$ cat src/rtl/u_dat_arb.sv
// Two-master arbiter for the single-port data SRAM; port 0 has fixed priority, with a starvation override for port 1.
// Latency: grant and SRAM mux are combinational (0 cycles); read data returns 1 cycle after the granted read.
// Backpressure: a denied master holds its request until its gnt is high; nothing is queued for it.
//
// Ports:
//   clk, rstn                      clock, asynchronous active-low reset
//   m0_a/we/wd/re -> m0_gnt        port 0 (LSU) request, combinational grant
//   m0_vld, m0_rd                  port 0 read return (vld registered)
//   m1_*                           same set for port 1 (DMA / debug loader)
//   dat_a/we/wd/re, dat_rd         SRAM side; dat_rd valid 1 cycle after dat_re
module u_dat_arb #(
    parameter int AW         = 16,
    parameter int STARVE_MAX = 4,
    localparam int CW        = $clog2(STARVE_MAX + 1)
) (
    input  logic          clk,
    input  logic          rstn,
    input  logic [AW-1:0] m0_a,
    input  logic [3:0]    m0_we,
    input  logic [31:0]   m0_wd,
    input  logic [3:0]    m0_re,
    output logic          m0_gnt,
    output logic          m0_vld,
    output logic [31:0]   m0_rd,
    input  logic [AW-1:0] m1_a,
    input  logic [3:0]    m1_we,
    input  logic [31:0]   m1_wd,
    input  logic [3:0]    m1_re,
    output logic          m1_gnt,
    output logic          m1_vld,
    output logic [31:0]   m1_rd,
    output logic [AW-1:0] dat_a,
    output logic [3:0]    dat_we,
    output logic [31:0]   dat_wd,
    output logic [3:0]    dat_re,
    input  logic [31:0]   dat_rd
);

    localparam logic [CW-1:0] SMAX = CW'(STARVE_MAX);

    // Owner of the read currently in flight inside the SRAM.
    typedef enum logic [1:0] {
        OWN_NONE = 2'd0,
        OWN_M0   = 2'd1,
        OWN_M1   = 2'd2
    } own_t;

    own_t          own_q;
    own_t          own_d;
    logic [CW-1:0] starve_cnt;
    logic          frc;
    logic          req0;
    logic          req1;
    logic          gnt0;
    logic          gnt1;

    assign req0 = (|m0_we) | (|m0_re);
    assign req1 = (|m1_we) | (|m1_re);

    // Port 1 takes priority only once it has waited STARVE_MAX cycles.
    assign frc = (starve_cnt == SMAX);

    // Grants are gated by rstn so no SRAM access is issued while in reset.
    assign gnt1 = rstn & req1 & (frc | ~req0);
    assign gnt0 = rstn & req0 & ~gnt1;

    assign m0_gnt = gnt0;
    assign m1_gnt = gnt1;

    // SRAM mux: all-zero when idle so the macro sees no spurious access.
    always_comb begin
        dat_a  = '0;
        dat_we = '0;
        dat_wd = '0;
        dat_re = '0;
        if (gnt0) begin
            dat_a  = m0_a;
            dat_we = m0_we;
            dat_wd = m0_wd;
            dat_re = m0_re;
        end else if (gnt1) begin
            dat_a  = m1_a;
            dat_we = m1_we;
            dat_wd = m1_wd;
            dat_re = m1_re;
        end
    end

    // Starvation counter: counts consecutive denied cycles of a pending
    // port 1 request; a withdrawn request forgets its history.
    always_ff @(posedge clk or negedge rstn) begin
        if (!rstn) begin
            starve_cnt <= '0;
        end else if (!req1 || gnt1) begin
            starve_cnt <= '0;
        end else if (starve_cnt != SMAX) begin
            starve_cnt <= starve_cnt + 1'b1;
        end
    end

    // Read-owner FSM: state register.
    always_ff @(posedge clk or negedge rstn) begin
        if (!rstn) begin
            own_q <= OWN_NONE;
        end else begin
            own_q <= own_d;
        end
    end

    // Read-owner FSM: next state. Rewritten every cycle so alternating
    // back-to-back reads each return to the right master.
    always_comb begin
        own_d = OWN_NONE;
        if (gnt0 && (|m0_re)) begin
            own_d = OWN_M0;
        end else if (gnt1 && (|m1_re)) begin
            own_d = OWN_M1;
        end
    end

    // Read-owner FSM: outputs. Read data is steered only to the owner.
    always_comb begin
        m0_vld = 1'b0;
        m1_vld = 1'b0;
        m0_rd  = '0;
        m1_rd  = '0;
        case (own_q)
            OWN_M0: begin
                m0_vld = 1'b1;
                m0_rd  = dat_rd;
            end
            OWN_M1: begin
                m1_vld = 1'b1;
                m1_rd  = dat_rd;
            end
            default: ;
        endcase
    end

endmodule

$ cat config.mk
export PLATFORM = ihp-sg13g2
export DESIGN_NAME = u_dat_arb
export DESIGN_NICKNAME = d
export VERILOG_FILES = /design/src/rtl/u_dat_arb.sv
export SDC_FILE = /design/constraint.sdc
export NUM_CORES = 1
export LEC_CHECK = 0
export ABC_CLOCK_PERIOD_IN_PS = 1000
export BUFFER_PORTS_ARGS = -buffer_cell sg13g2_buf_2
export CAP_MARGIN = 30
export CORE_ASPECT_RATIO = 0.8
export CORE_UTILIZATION = 37
export CTS_CLUSTER_DIAMETER = 150
export DETAILED_ROUTE_END_ITERATION = 8
export HOLD_SLACK_MARGIN = 0.05
export PLACE_DENSITY = 0.83
export REMOVE_ABC_BUFFERS = 1
export SYNTH_ARGS = -nofsm -noshare
export SYNTH_HDL_FRONTEND = slang
export SYNTH_SLANG_ARGS = --single-unit
$ cat constraint.sdc
create_clock -name clk -period 1 [get_ports clk]
set_input_delay 0.05 -clock clk [delete_from_list [all_inputs] [get_ports clk]]
set_output_delay 0.05 -clock clk [all_outputs]
set_load 0.01 [all_outputs]
$ cat ihp-sg13g2_excerpts/config.mk
# From ihp-sg13g2/config.mk (excerpt)
# A value set with ?= is a default, which the design's own settings replace.
export DONT_USE_CELLS += \
sg13g2_lgcp_1 \
sg13g2_sighold \
sg13g2_slgcp_1 \
sg13g2_dfrbp_2
export IO_PLACER_V ?= Metal2
export IO_PLACER_H ?= Metal3
export CORE_MARGIN ?= 17.5
export PLACE_DENSITY ?= 0.65
export MIN_ROUTING_LAYER    ?= Metal2
export MAX_ROUTING_LAYER    ?= Metal5
$ cat ihp-sg13g2_excerpts/tech.lef
# From ihp-sg13g2/lef/sg13g2_tech.lef (excerpt)
LAYER Metal2
  TYPE ROUTING ;
  DIRECTION VERTICAL ;
  PITCH 0.48 ;
  WIDTH 0.20 ;
END Metal2
LAYER Metal3
  TYPE ROUTING ;
  DIRECTION HORIZONTAL ;
  PITCH 0.42 ;
  WIDTH 0.20 ;
END Metal3
LAYER Metal4
  TYPE ROUTING ;
  DIRECTION VERTICAL ;
  PITCH 0.48 ;
  WIDTH 0.20 ;
END Metal4
LAYER Metal5
  TYPE ROUTING ;
  DIRECTION HORIZONTAL ;
  PITCH 0.42 ;
  WIDTH 0.20 ;
END Metal5
# From ihp-sg13g2/lef/sg13g2_stdcell.lef (excerpt)
SITE CoreSite
  CLASS CORE ;
  SIZE 0.48 BY 3.78 ;
END CoreSite
$ cat ihp-sg13g2_excerpts/setRC.tcl
# From ihp-sg13g2/setRC.tcl (excerpt)
# Resistance in kohm and capacitance in pF, per um of wire. Final timing uses extracted values instead.
set_layer_rc -layer Metal2 -resistance 2.53519E-03 -capacitance 1.69121E-04
set_layer_rc -layer Metal3 -resistance 1.54329E-03 -capacitance 1.82832E-04
set_layer_rc -layer Metal4 -resistance 6.31424E-04 -capacitance 1.66454E-04
set_layer_rc -layer Metal5 -resistance 6.84051E-04 -capacitance 8.57431E-05
set_wire_rc -signal -resistance 2.07259E-03 -capacitance 1.73072E-04
set_wire_rc -clock -resistance 2.48603E-03 -capacitance 1.44812E-04
$ cat ihp-sg13g2_excerpts/cells.lib
/* An excerpt, not the whole library; the values are those that the flow read. Cells: for some kinds
   of gate, the type with the most total area after synthesis (run 1). Some cells of the worst setup
   path after layout (run 1) are included. Some of that path's arcs have their delay table, with
   only the index points near the path's slews and loads. Where several tables fit an arc's edges,
   the slowest sets its delay; tables that set no delay on this path are left out. Everything else
   is left out. */
/* ihp-sg13g2/lib/sg13g2_stdcell_typ_1p20V_25C.lib */
library (sg13g2_stdcell_typ_1p20V_25C) {
  delay_model : table_lookup;
  capacitive_load_unit (1,pf);
  leakage_power_unit : "1pW";
  time_unit : "1ns";
  voltage_unit : "1V";
  nom_temperature : 25;
  nom_voltage : 1.2;
  operating_conditions (sg13g2_stdcell_typ_1p20V_25C) {
    process : 1;
    temperature : 25;
    voltage : 1.2;
  }
  lu_table_template (TIMING_DELAY_7x7ds1) {
    variable_1 : input_net_transition;
    variable_2 : total_output_net_capacitance;
  }
  cell (sg13g2_a21oi_1) {
    area : 9.072;
    cell_leakage_power : 114.477;
    pin (Y) {
      direction : "output";
      function : "!((A1*A2)+B1)";
    }
    pin (A1) {
      direction : "input";
      capacitance : 0.00301392;
    }
    pin (A2) {
      direction : "input";
      capacitance : 0.00304949;
    }
    pin (B1) {
      direction : "input";
      capacitance : 0.00287829;
    }
  }
  cell (sg13g2_a22oi_1) {
    area : 10.8486;
    pin (Y) {
      direction : "output";
      function : "!((A1*A2)+(B1*B2))";
      timing () {
        related_pin : "A2";
        timing_sense : negative_unate;
        timing_type : combinational;
        when : "(A1 * B1)";
        cell_fall (TIMING_DELAY_7x7ds1) {
          index_1 ("0.0186, 0.0966, 0.174");
          index_2 ("0.001, 0.0234, 0.039");
          values ( \
            "0.0483823, 0.143352, 0.207556", \
            "0.0785711, 0.180684, 0.24529", \
            "0.0991092, 0.213344, 0.280313" \
          );
        }
      }
    }
    pin (A1) {
      direction : "input";
      capacitance : 0.00310361;
    }
    pin (A2) {
      direction : "input";
      capacitance : 0.00309569;
    }
    pin (B1) {
      direction : "input";
      capacitance : 0.00303787;
    }
    pin (B2) {
      direction : "input";
      capacitance : 0.00301539;
    }
  }
  cell (sg13g2_and2_1) {
    area : 9.072;
    cell_leakage_power : 137.61;
    pin (X) {
      direction : "output";
      function : "(A*B)";
    }
    pin (A) {
      direction : "input";
      capacitance : 0.00254256;
    }
    pin (B) {
      direction : "input";
      capacitance : 0.00253612;
    }
  }
  cell (sg13g2_buf_2) {
    area : 9.072;
    pin (X) {
      direction : "output";
      function : "A";
      timing () {
        related_pin : "A";
        timing_sense : positive_unate;
        timing_type : combinational;
        cell_fall (TIMING_DELAY_7x7ds1) {
          index_1 ("0.0186, 0.0966, 0.174");
          index_2 ("0.001, 0.0468");
          values ( \
            "0.0610477, 0.122568", \
            "0.0973287, 0.160149", \
            "0.121182, 0.185907" \
          );
        }
      }
    }
    pin (A) {
      direction : "input";
      capacitance : 0.00261926;
    }
  }
  cell (sg13g2_dfrbpq_2) {
    area : 50.8032;
    pin (Q) {
      direction : "output";
      function : "IQ";
      timing () {
        related_pin : "CLK";
        timing_sense : non_unate;
        timing_type : rising_edge;
        cell_fall (TIMING_DELAY_7x7ds1) {
          index_1 ("0.0186, 0.0966");
          index_2 ("0.001, 0.0468");
          values ( \
            "0.166796, 0.229169", \
            "0.204373, 0.266674" \
          );
        }
      }
    }
    pin (CLK) {
      direction : "input";
      capacitance : 0.00277906;
    }
    pin (D) {
      direction : "input";
      capacitance : 0.00142328;
    }
    pin (RESET_B) {
      direction : "input";
      capacitance : 0.00513072;
    }
    ff (IQ,IQN) {
      clear : "RESET_B'";
      clocked_on : "CLK";
      next_state : "D";
    }
  }
  cell (sg13g2_nand3b_1) {
    area : 12.7008;
    pin (Y) {
      direction : "output";
      function : "!(!A_N*B*C)";
      timing () {
        related_pin : "A_N";
        timing_sense : positive_unate;
        timing_type : combinational;
        cell_fall (TIMING_DELAY_7x7ds1) {
          index_1 ("0.0186, 0.0966, 0.174");
          index_2 ("0.001, 0.0234, 0.039");
          values ( \
            "0.0761481, 0.214057, 0.307378", \
            "0.107709, 0.245637, 0.339225", \
            "0.127132, 0.265134, 0.35891" \
          );
        }
      }
    }
    pin (A_N) {
      direction : "input";
      capacitance : 0.00222256;
    }
    pin (B) {
      direction : "input";
      capacitance : 0.00297309;
    }
    pin (C) {
      direction : "input";
      capacitance : 0.00298984;
    }
  }
  cell (sg13g2_nor2_2) {
    area : 10.8864;
    pin (Y) {
      direction : "output";
      function : "!(A+B)";
      timing () {
        related_pin : "A";
        timing_sense : negative_unate;
        timing_type : combinational;
        cell_rise (TIMING_DELAY_7x7ds1) {
          index_1 ("0.0186, 0.0966");
          index_2 ("0.001, 0.0234");
          values ( \
            "0.0393946, 0.106203", \
            "0.0627281, 0.136898" \
          );
        }
      }
    }
    pin (A) {
      direction : "input";
      capacitance : 0.00580332;
    }
    pin (B) {
      direction : "input";
      capacitance : 0.00560432;
    }
  }
  cell (sg13g2_o21ai_1) {
    area : 9.072;
    cell_leakage_power : 126.64;
    pin (Y) {
      direction : "output";
      function : "!((A1+A2)*B1)";
      timing () {
        related_pin : "A2";
        timing_sense : negative_unate;
        timing_type : combinational;
        cell_rise (TIMING_DELAY_7x7ds1) {
          index_1 ("0.0186, 0.0966");
          index_2 ("0.001, 0.0234, 0.039");
          values ( \
            "0.0584838, 0.216364, 0.323736", \
            "0.0878974, 0.251992, 0.359716" \
          );
        }
      }
    }
    pin (A1) {
      direction : "input";
      capacitance : 0.00337155;
    }
    pin (A2) {
      direction : "input";
      capacitance : 0.0033406;
    }
    pin (B1) {
      direction : "input";
      capacitance : 0.00320963;
    }
  }
}
* Cells and area after synthesis (run 1), for the excerpt's cell types *
instances and area
  cell              number  area (um2)
  o21ai_1           97      880.0
  and2_1            66      598.8
  a21oi_1           50      453.6
  buf_2             2       18.1
  nand3b_1          1       12.7
  a22oi_1           1       10.8
  other types (13)  187     1571.3
  total             404     3545.3

* Cell delays on the worst setup path of the routed design (run 1) *
Loads are pin plus wire capacitance. Wire resistance can move a delay away from a plain table lookup.

launch
  path kind = reg-to-output
  clock arrival at the launching flip-flop = 0.1565 ns

arcs
  cell      timing arc  edges       input wire delay (ns)  slew at the input (ns)  output load (pF)  arc delay (ns)  output arrival (ns)
  dfrbpq_2  CLK->Q      rise->fall  0.0000                 0.0291                  0.0117            0.1863          0.3428
  nor2_2    A->Y        fall->rise  0.0002                 0.0313                  0.0146            0.0846          0.4276
  a22oi_1   A2->Y       rise->fall  0.0002                 0.0774                  0.0078            0.1018          0.5295
  nand3b_1  A_N->Y      fall->fall  0.0000                 0.0891                  0.0080            0.1479          0.6774
  buf_4     A->X        fall->fall  0.0001                 0.0922                  0.0497            0.1310          0.8085
  buf_2     A->X        fall->fall  0.0012                 0.0530                  0.0280            0.1134          0.9231
  o21ai_1   A2->Y       fall->rise  0.0003                 0.0551                  0.0049            0.1002          1.0235
  buf_2     A->X        rise->rise  0.0000                 0.0870                  0.0126            0.1069          1.1305

at the end point
  arrival time = 1.1306 ns
  data required time = 0.9500 ns
  path slack = -0.1806 ns

==> impl_metrics.toml, run 1 <==
[timing]
drv_fanout = 0
fin_crit_sh_pct = 118.1
rsz0062_at_grt = "yes"
max_slew_margin_pct = 92.85
slew_violations = 0
max_freq_mhz = 847.0
worst_slack_ns = -0.1806
finalCriticalPeriod_ns = 1.181
hold_ws_ns = 0.1995
setup_viol = 59
fin_skew_ns = 0.0005371
tightest_slew_ns = 0.1792
finalHoldViolCount = 0

[min_path]
worstHoldPathCells = 4
min_from = "m1_re[1]"
holdCritPathClass = "input port to register"
hold_path_end = "own_q[1]$_DFF_PN0_"

[die]
start_util_pct = 39.13
well_tap_count = 0
dieWidth_um = 144.4
io_pins = 270
die_h_um = 122.6
core-area_um2 = 9061
rows = 22
dieArea_um2 = 17700

[outcome]
violations = "negative setup slack"
outcome = "finished, violations left"

[critical_path]
crit_chain = "nor2_2 -> a22oi_1 -> nand3b_1 -> buf_4 -> buf_2 -> o21ai_1 -> buf_2"
worstPathMaxFanout = 8
worstSetupPathType = "register to output pin"
critPathLaunchType = "register"
setup.worst_path.end_class = "output pin"
worstReg2RegStart = "starve_cnt[1]$_DFFE_PN0P_"
cp.required_ns = 0.95
max_stage_delay_ns = 0.19
crit_buf_inv = 3
slowest_stage = "dfrbpq_2"
crit_top_cell = "buf_2"
r2r_slack_ns = 0
cp_top_family = "buffers and inverters"
r2r_end = "own_q[0]$_DFF_PN0_"
ff2ff_path_depth = 7
cp.arrival_ns = 1.13

[detailed_routing]
wire_per_inst_um = 24.62
first_iter_violations = 202
drc_errors = 0
drtAntennaViolNets = 0
vias_per_cell = 5.146
drt-metal2-wl_um = 7983
wl_um = 18090
dr.pass1.iters = 4
dr_wl_metal4_um = 619
vias = 3782
routed-wl-metal3_um = 9491

[grt]
grt_max_degree = 9
globalRouteTotalUtil_pct = 13.03
grt_pass1_vias = 3717
antenna_found_initial = 0
gr-total-overflow = 0
grt_pass1_wl_um = 26170

[clocking]
clk_latency_ns = 0.16
htree_levels = 1
cts_tree = "built"
numClockSinks = 5
root_buffer = "buf_4"
max-clock-path-buffers = 2
clkTransAtPathRegs_ns = 0.03
numCtsBuffers = 3

[final_layout]
fillers = 466
area_growth_pct = 95.09
antenna_cells = 0
final_nets = 882
drive_above_1_share_pct = 45.31

[power_and_ir_drop]
max-vdd-ir-drop_v = 0.009948
power.density_nw_per_um2 = 443.0
power_frac_seq_pct = 14.2
p_total_uw = 3064
p_leak_uw = 0.1942
clkPwrFrac_pct = 5.4
p_int_uw = 1715
switching_power_uw = 1349
switching_share_pct = 44.01
power_frac_comb_pct = 80.4

[placement]
gp_congestion = 0.6523
dp_slack_ns = -0.1111
dp_hpwl_um = 15780
port_buffers = 269

[flow_run]
cap_violations = 0

[synth]
netlist_top_cells_area = "o21ai_1 (25%), and2_1 (17%), a21oi_1 (13%), nand2_1 (10%), inv_1 (8.9%)"
synth_seq_cells = 5
synth_cells = 404
seq_area_frac_synth_pct = 6.909
yosysWarnings = 1
synth_top_area_share_pct = 24.82
synthesis.area_um2 = 3545
syn_avg_cell_area_um2 = 8.776
synth_area_leader_cell = "o21ai_1"
ys_types = 19
## synthesized netlist by cell type, drive strengths merged
master / n
o21ai: 97
and2: 66
inv: 58
nand2: 51
a21oi: 50
buf: 43
nor3: 10
a21o: 8
dfrbpq: 5
nor4: 5
nor2: 4
nor2b: 2
a22oi: 1
nand2b: 1
nand3b: 1
xnor2: 1
xor2: 1
## state kept, by name (all words and copies together) (netlist names)
signal and cells:
starve_cnt 3, own_q 2
## through the flow
stage	area, um2	setup TNS [ns]	std cells	utilization (%)
after floorplan	3230	-185.33	361	-
after global placement	6552	-3.038	724	72.31
after detailed placement	6559	-3.658	725	72.39
after CTS	6862	-7.955	734	75.73
after global routing	6916	-11.82	735	76.33
final	6916	-8.246	735	76.33
## placed cells by master (no fill, tap or decap), drive strengths merged
cell    count
o21ai      97
nor4        5
a22oi       1
dfrbpq      5
buf       373
inv        59
nor3       10
nand3b      1
nor2        4
a21o        8
xnor2       1
xor2        1
a21oi      50
nand2b      1
nor2b       2
and2       66
nand2      51
## kinds of logic (layout without fill, tap and decap cells)
kind of cell / count (synthesis) / after routing / share of synthesized area [%]
flip-flops: 5 / 5 / 6.909
AND/OR/NAND/NOR: 140 / 140 / 33.67
AO/OA/AOI/OAI: 156 / 156 / 40.79
XOR/XNOR: 2 / 2 / 0.8188
buffers and inverters: 101 / 432 / 17.81
## routing by layer
metal	part of all wire (%)	track usage, %	up-vias
Metal5	0	0	-
Metal4	3.4	0.3608	0
Metal3	52	23.48	104
Metal2	44	28.87	1711
Metal1	-	-	1967
## what timing repair did
action,in CTS,in global routing
pin swaps,7,4
resized for setup,38,10
endpoints found under the setup margin,72,87
hold buffers,0,0
setup buffers,5,3
## layout make-up
| type | count | area, um2 | share of cell area (%) |
|---|---|---|---|
| clock buffers | 3 | 43.55 | 0.6296 |
| inverters | 58 | 321.1 | 4.643 |
| multi-input cells | 298 | 2780 | 40.19 |
| repair buffers | 370 | 3518 | 50.87 |
| clock inverters | 1 | 5.443 | 0.07870 |
| flip-flops and latches | 5 | 248.6 | 3.594 |
## tightest hold or removal path, stage by stage
cell and delay (ns):
buf_2 0.06, nor4_2 0.04, buf_1 0.08, nor2_1 0.06
## how the worst max path moves through the flow
stage | start | to | slack (ns) | cells after the start
floorplan | m0_re[2] | dat_a[0] | -3.17 | 4
global placement | m0_re[2] | dat_a[12] | -0.09 | 8
detailed placement | m0_we[2] | dat_wd[30] | -0.11 | 10
CTS | starve_cnt[1]$_DFFE_PN0P_ | dat_a[12] | -0.18 | 7
global route | starve_cnt[0]$_DFFE_PN0P_ | dat_wd[12] | -0.25 | 7
finish | starve_cnt[1]$_DFFE_PN0P_ | dat_a[10] | -0.18 | 7
## power by group through the flow
stage / clock [uW] / combinational, uW / sequential [uW]
final: 165 / 2460 / 435
after global routing: 178 / 2660 / 443
after CTS: 168 / 2400 / 433
after detailed placement: 0 / 2200 / 421
after global placement: 0 / 2150 / 419
after floorplan: 0 / 964 / 418
(Power assumes the default switching activity.)
==> run 2, diff against run 1 <==
==> constraint.sdc (replaced) <==
create_clock -name clk -period 1 [get_ports clk]
set_input_delay 0.2 -clock clk [delete_from_list [all_inputs] [get_ports clk]]
set_output_delay 0.2 -clock clk [all_outputs]
set_load 0.01 [all_outputs]
==> run 2 against run 1 <==
The run still ends with negative setup slack unresolved. Clock power rose by 2%. Final cell count is 2.2% higher. Non-clock buffer count increased by 16. Register-to-register slack about the same. Combinational power up 20%.
==> impl_metrics.toml, run 2 (synthesis gave the netlist of run 1 again) <==
[outcome]
outcome = "finished, violations left"
violations = "negative setup slack"

[final_layout]
area_growth_pct = 114.6
largest_reg_flops = 3
final_cell_mix = "buf_2 (289), o21ai_1 (97), and2_1 (65)"
final_common_cell = "buf_2"
final_nets = 898
antenna_cells = 0
multi_input_area_um2 = 2785
reg_top3 = "starve_cnt: 3 flops, own_q: 2 flops"
regArea_um2 = 250.4
design_area_um2 = 7608
drive_above_1_share_pct = 48.07
post-route-util_pct = 83.96
largest-register = "starve_cnt"
fillers = 374

[clocking]
cts_tree = "built"
htree_levels = 1
numCtsBuffers = 3
root_buffer = "buf_4"
numClockSinks = 5
ctsHoldBuffers = 0
clkTransAtPathRegs_ns = 0.03
clk_latency_ns = 0.16
max-clock-path-buffers = 2

[die]
dieArea_um2 = 17700
rows = 22
die_h_um = 122.6
io_pins = 270
core-area_um2 = 9061
well_tap_count = 0
start_util_pct = 39.13
dieWidth_um = 144.4

[critical_path]
worstSetupPathType = "input port to output pin"
setup.worst_path.end_class = "output pin"
critPathLaunchType = "input port"
worstPathMaxFanout = 8
cp.arrival_ns = 1.18
r2r_slack_ns = 0.01
ff2ff_path_depth = 8
worstReg2RegStart = "starve_cnt[1]$_DFFE_PN0P_"
cp.required_ns = 0.80
r2r_end = "own_q[0]$_DFF_PN0_"

[power_and_ir_drop]
max-vdd-ir-drop_v = 0.01118
p_leak_uw = 0.1823
power.density_nw_per_um2 = 466.6

[detailed_routing]
wl_um = 20250
drc_errors = 0
dr.pass1.iters = 5
drtAntennaViolNets = 0
first_iter_violations = 307
vias_per_cell = 5.423
vias = 4073
wire_per_inst_um = 26.97

[min_path]
worstHoldPathCells = 4
min_from = "rstn"
holdCritPathClass = "input port to register"
hold_path_end = "own_q[1]$_DFF_PN0_"

[grt]
antenna_found_initial = 0
grt_pass1_vias = 3839
grt_max_degree = 9
globalRouteTotalUtil_pct = 14.05
grt_pass1_wl_um = 28130
gr-total-overflow = 0

[timing]
hold_ws_ns = 0.3715
setup_viol = 122
tightest_slew_ns = 0.1945
fin_tns_setup_ns = -23.38
max_freq_mhz = 727.2
max_slew_margin_pct = 92.24
finalCriticalPeriod_ns = 1.375
slew_violations = 0
worst_slack_ns = -0.3752
drv_fanout = 0
finalHoldViolCount = 0
rsz0062_at_grt = "yes"
fin_crit_sh_pct = 137.5
fin_skew_ns = 0.0008956

[placement]
port_buffers = 269
dp_hpwl_um = 16040
gp_congestion = 0.6490
dp_slack_ns = -0.4208
dpl_cell_area_um2 = 6724

[flow_run]
cap_violations = 0
## run 2: layer usage
metal   vias to the layer above  global-route usage [%]  wire length, um
Metal1                     1993                       -                -
Metal2                     1890                   32.22             8839
Metal3                      188                   24.65            10300
Metal4                        2                  0.1804             1108
Metal5                        -                       0                6
## run 2: worst max-delay path by stage
stage | to | cells past startpoint | startpoint | slack, ns
3_5_place_dp | dat_wd[2] | 8 | m0_re[2] | -0.42
5_1_grt | dat_a[5] | 8 | m0_we[3] | -0.45
2_1_floorplan | dat_a[0] | 4 | m0_re[2] | -3.47
4_1_cts | dat_wd[12] | 8 | m0_we[3] | -0.34
3_3_place_gp | dat_a[3] | 9 | m0_re[2] | -0.40
6_report | dat_a[5] | 8 | m0_we[3] | -0.38
## run 2: layout make-up
class	count	share of cell area, %
multi-input combinational	298	36.61
timing repair buffer	386	55.14
sequential	5	3.291
clock buffer	3	0.5724
inverter	58	4.317
clock inverter	1	0.07155
## run 2: report_power, final
part / internal [uW] / switching [uW]
combinational: 1570 / 1380
clock: 112 / 57.2
sequential: 391 / 41.2
total: 2070 / 1480
## run 2: what timing repair did
item / CTS / global route
endpoints found under the setup margin: 121 / 123
pin swaps: 67 / 10
resized for setup: 65 / 23
gates cloned: 0 / 0
setup buffers: 9 / 7
## run 2: worst max-delay path: stages
cell and delay [ns]:
buf_16 0.06, nor4_2 0.19, a22oi_1 0.11, nand3b_1 0.17, buf_4 0.14, buf_8 0.09
o21ai_1 0.11, buf_2 0.12
## run 2: per-stage QoR
step	std cells	power, uW
3_5_place_dp	736	2741
6_report	751	3550
2_1_floorplan	361	1381
4_1_cts	747	3290
5_1_grt	751	3753
3_3_place_gp	736	2685
==> run 3, diff against run 2 <==
- CTS_BUF_LIST: not set -> sg13g2_buf_2
==> run 3 against run 2 <==
Largest power group unchanged. Count of clock-buffer cells in the layout stayed put. The flow still finishes with violations (negative setup slack). Sequential share of layout area hardly changed. Final cell count is 0.13% lower. Highest routed layer is now Metal4. Global-route usage is 0.072 points lower. Non-clock buffer count is 1 lower.
==> impl_metrics.toml, run 3 (synthesis gave the netlist of run 1 again) <==
[outcome]
violations = "negative setup slack"
outcome = "finished, violations left"

[die]
core-area_um2 = 9061
die_h_um = 122.6
rows = 22
well_tap_count = 0
start_util_pct = 39.13
io_pins = 270
dieWidth_um = 144.4
dieArea_um2 = 17700

[timing]
rsz0062_at_grt = "yes"
slew_violations = 0
drv_fanout = 0
hold_ws_ns = 0.3816
fin_crit_sh_pct = 137.8
fin_tns_setup_ns = -22.64
setup_viol = 121
finalCriticalPeriod_ns = 1.378
finalHoldViolCount = 0
fin_skew_ns = 0.004126
worst_slack_ns = -0.3781
max_slew_margin_pct = 92.69
tightest_slew_ns = 0.1834
max_freq_mhz = 725.7

[final_layout]
design_area_um2 = 7584
regArea_um2 = 248.6
drive_above_1_share_pct = 47.87
antenna_cells = 0
area_growth_pct = 113.9
final_common_cell = "buf_2"
multi_input_area_um2 = 2781
final_nets = 897
reg_top3 = "starve_cnt: 3 flops, own_q: 2 flops"
fillers = 390
largest-register = "starve_cnt"
largest_reg_flops = 3
final_cell_mix = "buf_2 (291), o21ai_1 (97), and2_1 (65)"

[critical_path]
crit_chain = "buf_16 -> nor4_2 -> a22oi_1 -> nand3b_1 -> buf_4 -> buf_8 -> o21ai_1 -> buf_2"
crit_buf_inv = 4
ff2ff_path_depth = 7
worstReg2RegStart = "starve_cnt[1]$_DFFE_PN0P_"
r2r_slack_ns = 0.05
worstSetupPathType = "input port to output pin"
max_stage_delay_ns = 0.18
critPathLaunchType = "input port"
worstPathMaxFanout = 8
slowest_stage = "nor4_2"
cp.required_ns = 0.80
r2r_end = "own_q[0]$_DFF_PN0_"
setup.worst_path.end_class = "output pin"
cp_top_family = "buffers and inverters"
cp.arrival_ns = 1.18
cp-startpoint = "m0_we[3]"

[power_and_ir_drop]
power_frac_comb_pct = 84.4
max-vdd-ir-drop_v = 0.007120
switching_power_uw = 1450
clkPwrFrac_pct = 3.3
switching_share_pct = 42.05
p_int_uw = 1998
power.density_nw_per_um2 = 454.7
p_leak_uw = 0.1794
power_frac_seq_pct = 12.4
p_total_uw = 3449

[placement]
dpl_cell_area_um2 = 6724
port_buffers = 269
dp_hpwl_um = 16040
gp_congestion = 0.6490

[detailed_routing]
drtAntennaViolNets = 0
wire_per_inst_um = 26.61
vias = 4023
wl_um = 19960
vias_per_cell = 5.364
drt-metal2-wl_um = 8837
routed-wl-metal3_um = 10070
first_iter_violations = 306
drc_errors = 0
dr_wl_metal4_um = 1049
dr.pass1.iters = 4

[min_path]
hold_path_end = "starve_cnt[0]$_DFFE_PN0P_"
min_from = "starve_cnt[0]$_DFFE_PN0P_"
holdCritPathClass = "register to register"
worstHoldPathCells = 2

[clocking]
numClockSinks = 5
cts_tree = "built"
root_buffer = "buf_2"
numCtsBuffers = 3
clkTransAtPathRegs_ns = 0.04
max-clock-path-buffers = 2
clk_latency_ns = 0.14
htree_levels = 1

[grt]
gr-total-overflow = 0
grt_max_degree = 9
grt_pass1_wl_um = 28040
grt_pass1_vias = 3858
antenna_found_initial = 0
globalRouteTotalUtil_pct = 13.98

[flow_run]
cap_violations = 0
run 3: changes by cell type in the layout (fill, tap and decap cells not counted), sizes merged:
cell  delta
buf      -1
run 3: how the worst max path moves through the flow:
stage                 endpoint  slack [ns]  cells after the start
floorplan             dat_a[0]       -3.47                      4
global placement      dat_a[3]       -0.40                      9
detailed placement   dat_wd[2]       -0.42                      8
CTS                 dat_wd[12]       -0.34                      8
global route          dat_a[5]       -0.45                      8
finish                dat_a[5]       -0.38                      8
run 3: stage by stage:
step / instances / utilization [%] / worst slack, ns
floorplan: 361 / - / -3.466
global placement: 736 / 74.21 / -0.3956
detailed placement: 736 / 74.21 / -0.4208
CTS: 747 / 80.92 / -0.3409
global route: 750 / 83.70 / -0.4523
finish: 750 / 83.70 / -0.3781
run 3: cell type report:
| cell class | count | area share (%) |
|---|---|---|
| clock inverters | 1 | 0.07177 |
| repair buffers | 385 | 55.29 |
| multi-input cells | 298 | 36.67 |
| clock buffers | 3 | 0.3589 |
| flip-flops and latches | 5 | 3.278 |
| inverters | 58 | 4.330 |
run 3: worst register-to-register path: cells and delay by family, from the launching register on:
family                 cells  stage delay [ns]
AND/OR/NAND/NOR            3             0.22
AO/OA/AOI/OAI              1             0.13
flip-flops                 1             0.19
buffers and inverters      3             0.29
run 3: power groups by stage:
stage	registers, uW	clock network (uW)	logic (uW)
floorplan	418	0	964
global placement	414	0	2270
detailed placement	420	0	2320
CTS	425	114	2650
global route	435	124	3100
finish	427	112	2910
run 3: repair_timing:
action,4_1_cts,5_1_grt
gates cloned,0,0
setup buffers,9,6
setup endpoints to repair,115,123
pin swaps,58,17
gates resized for setup,62,24
hold buffers,0,0
run 3: metal layers:
metal,global-route usage [%],vias up,part of all wire (%)
Metal5,0,-,0
Metal4,0.1804,0,5.3
Metal3,24.57,167,50
Metal2,31.98,1863,44
Metal1,-,1993,-
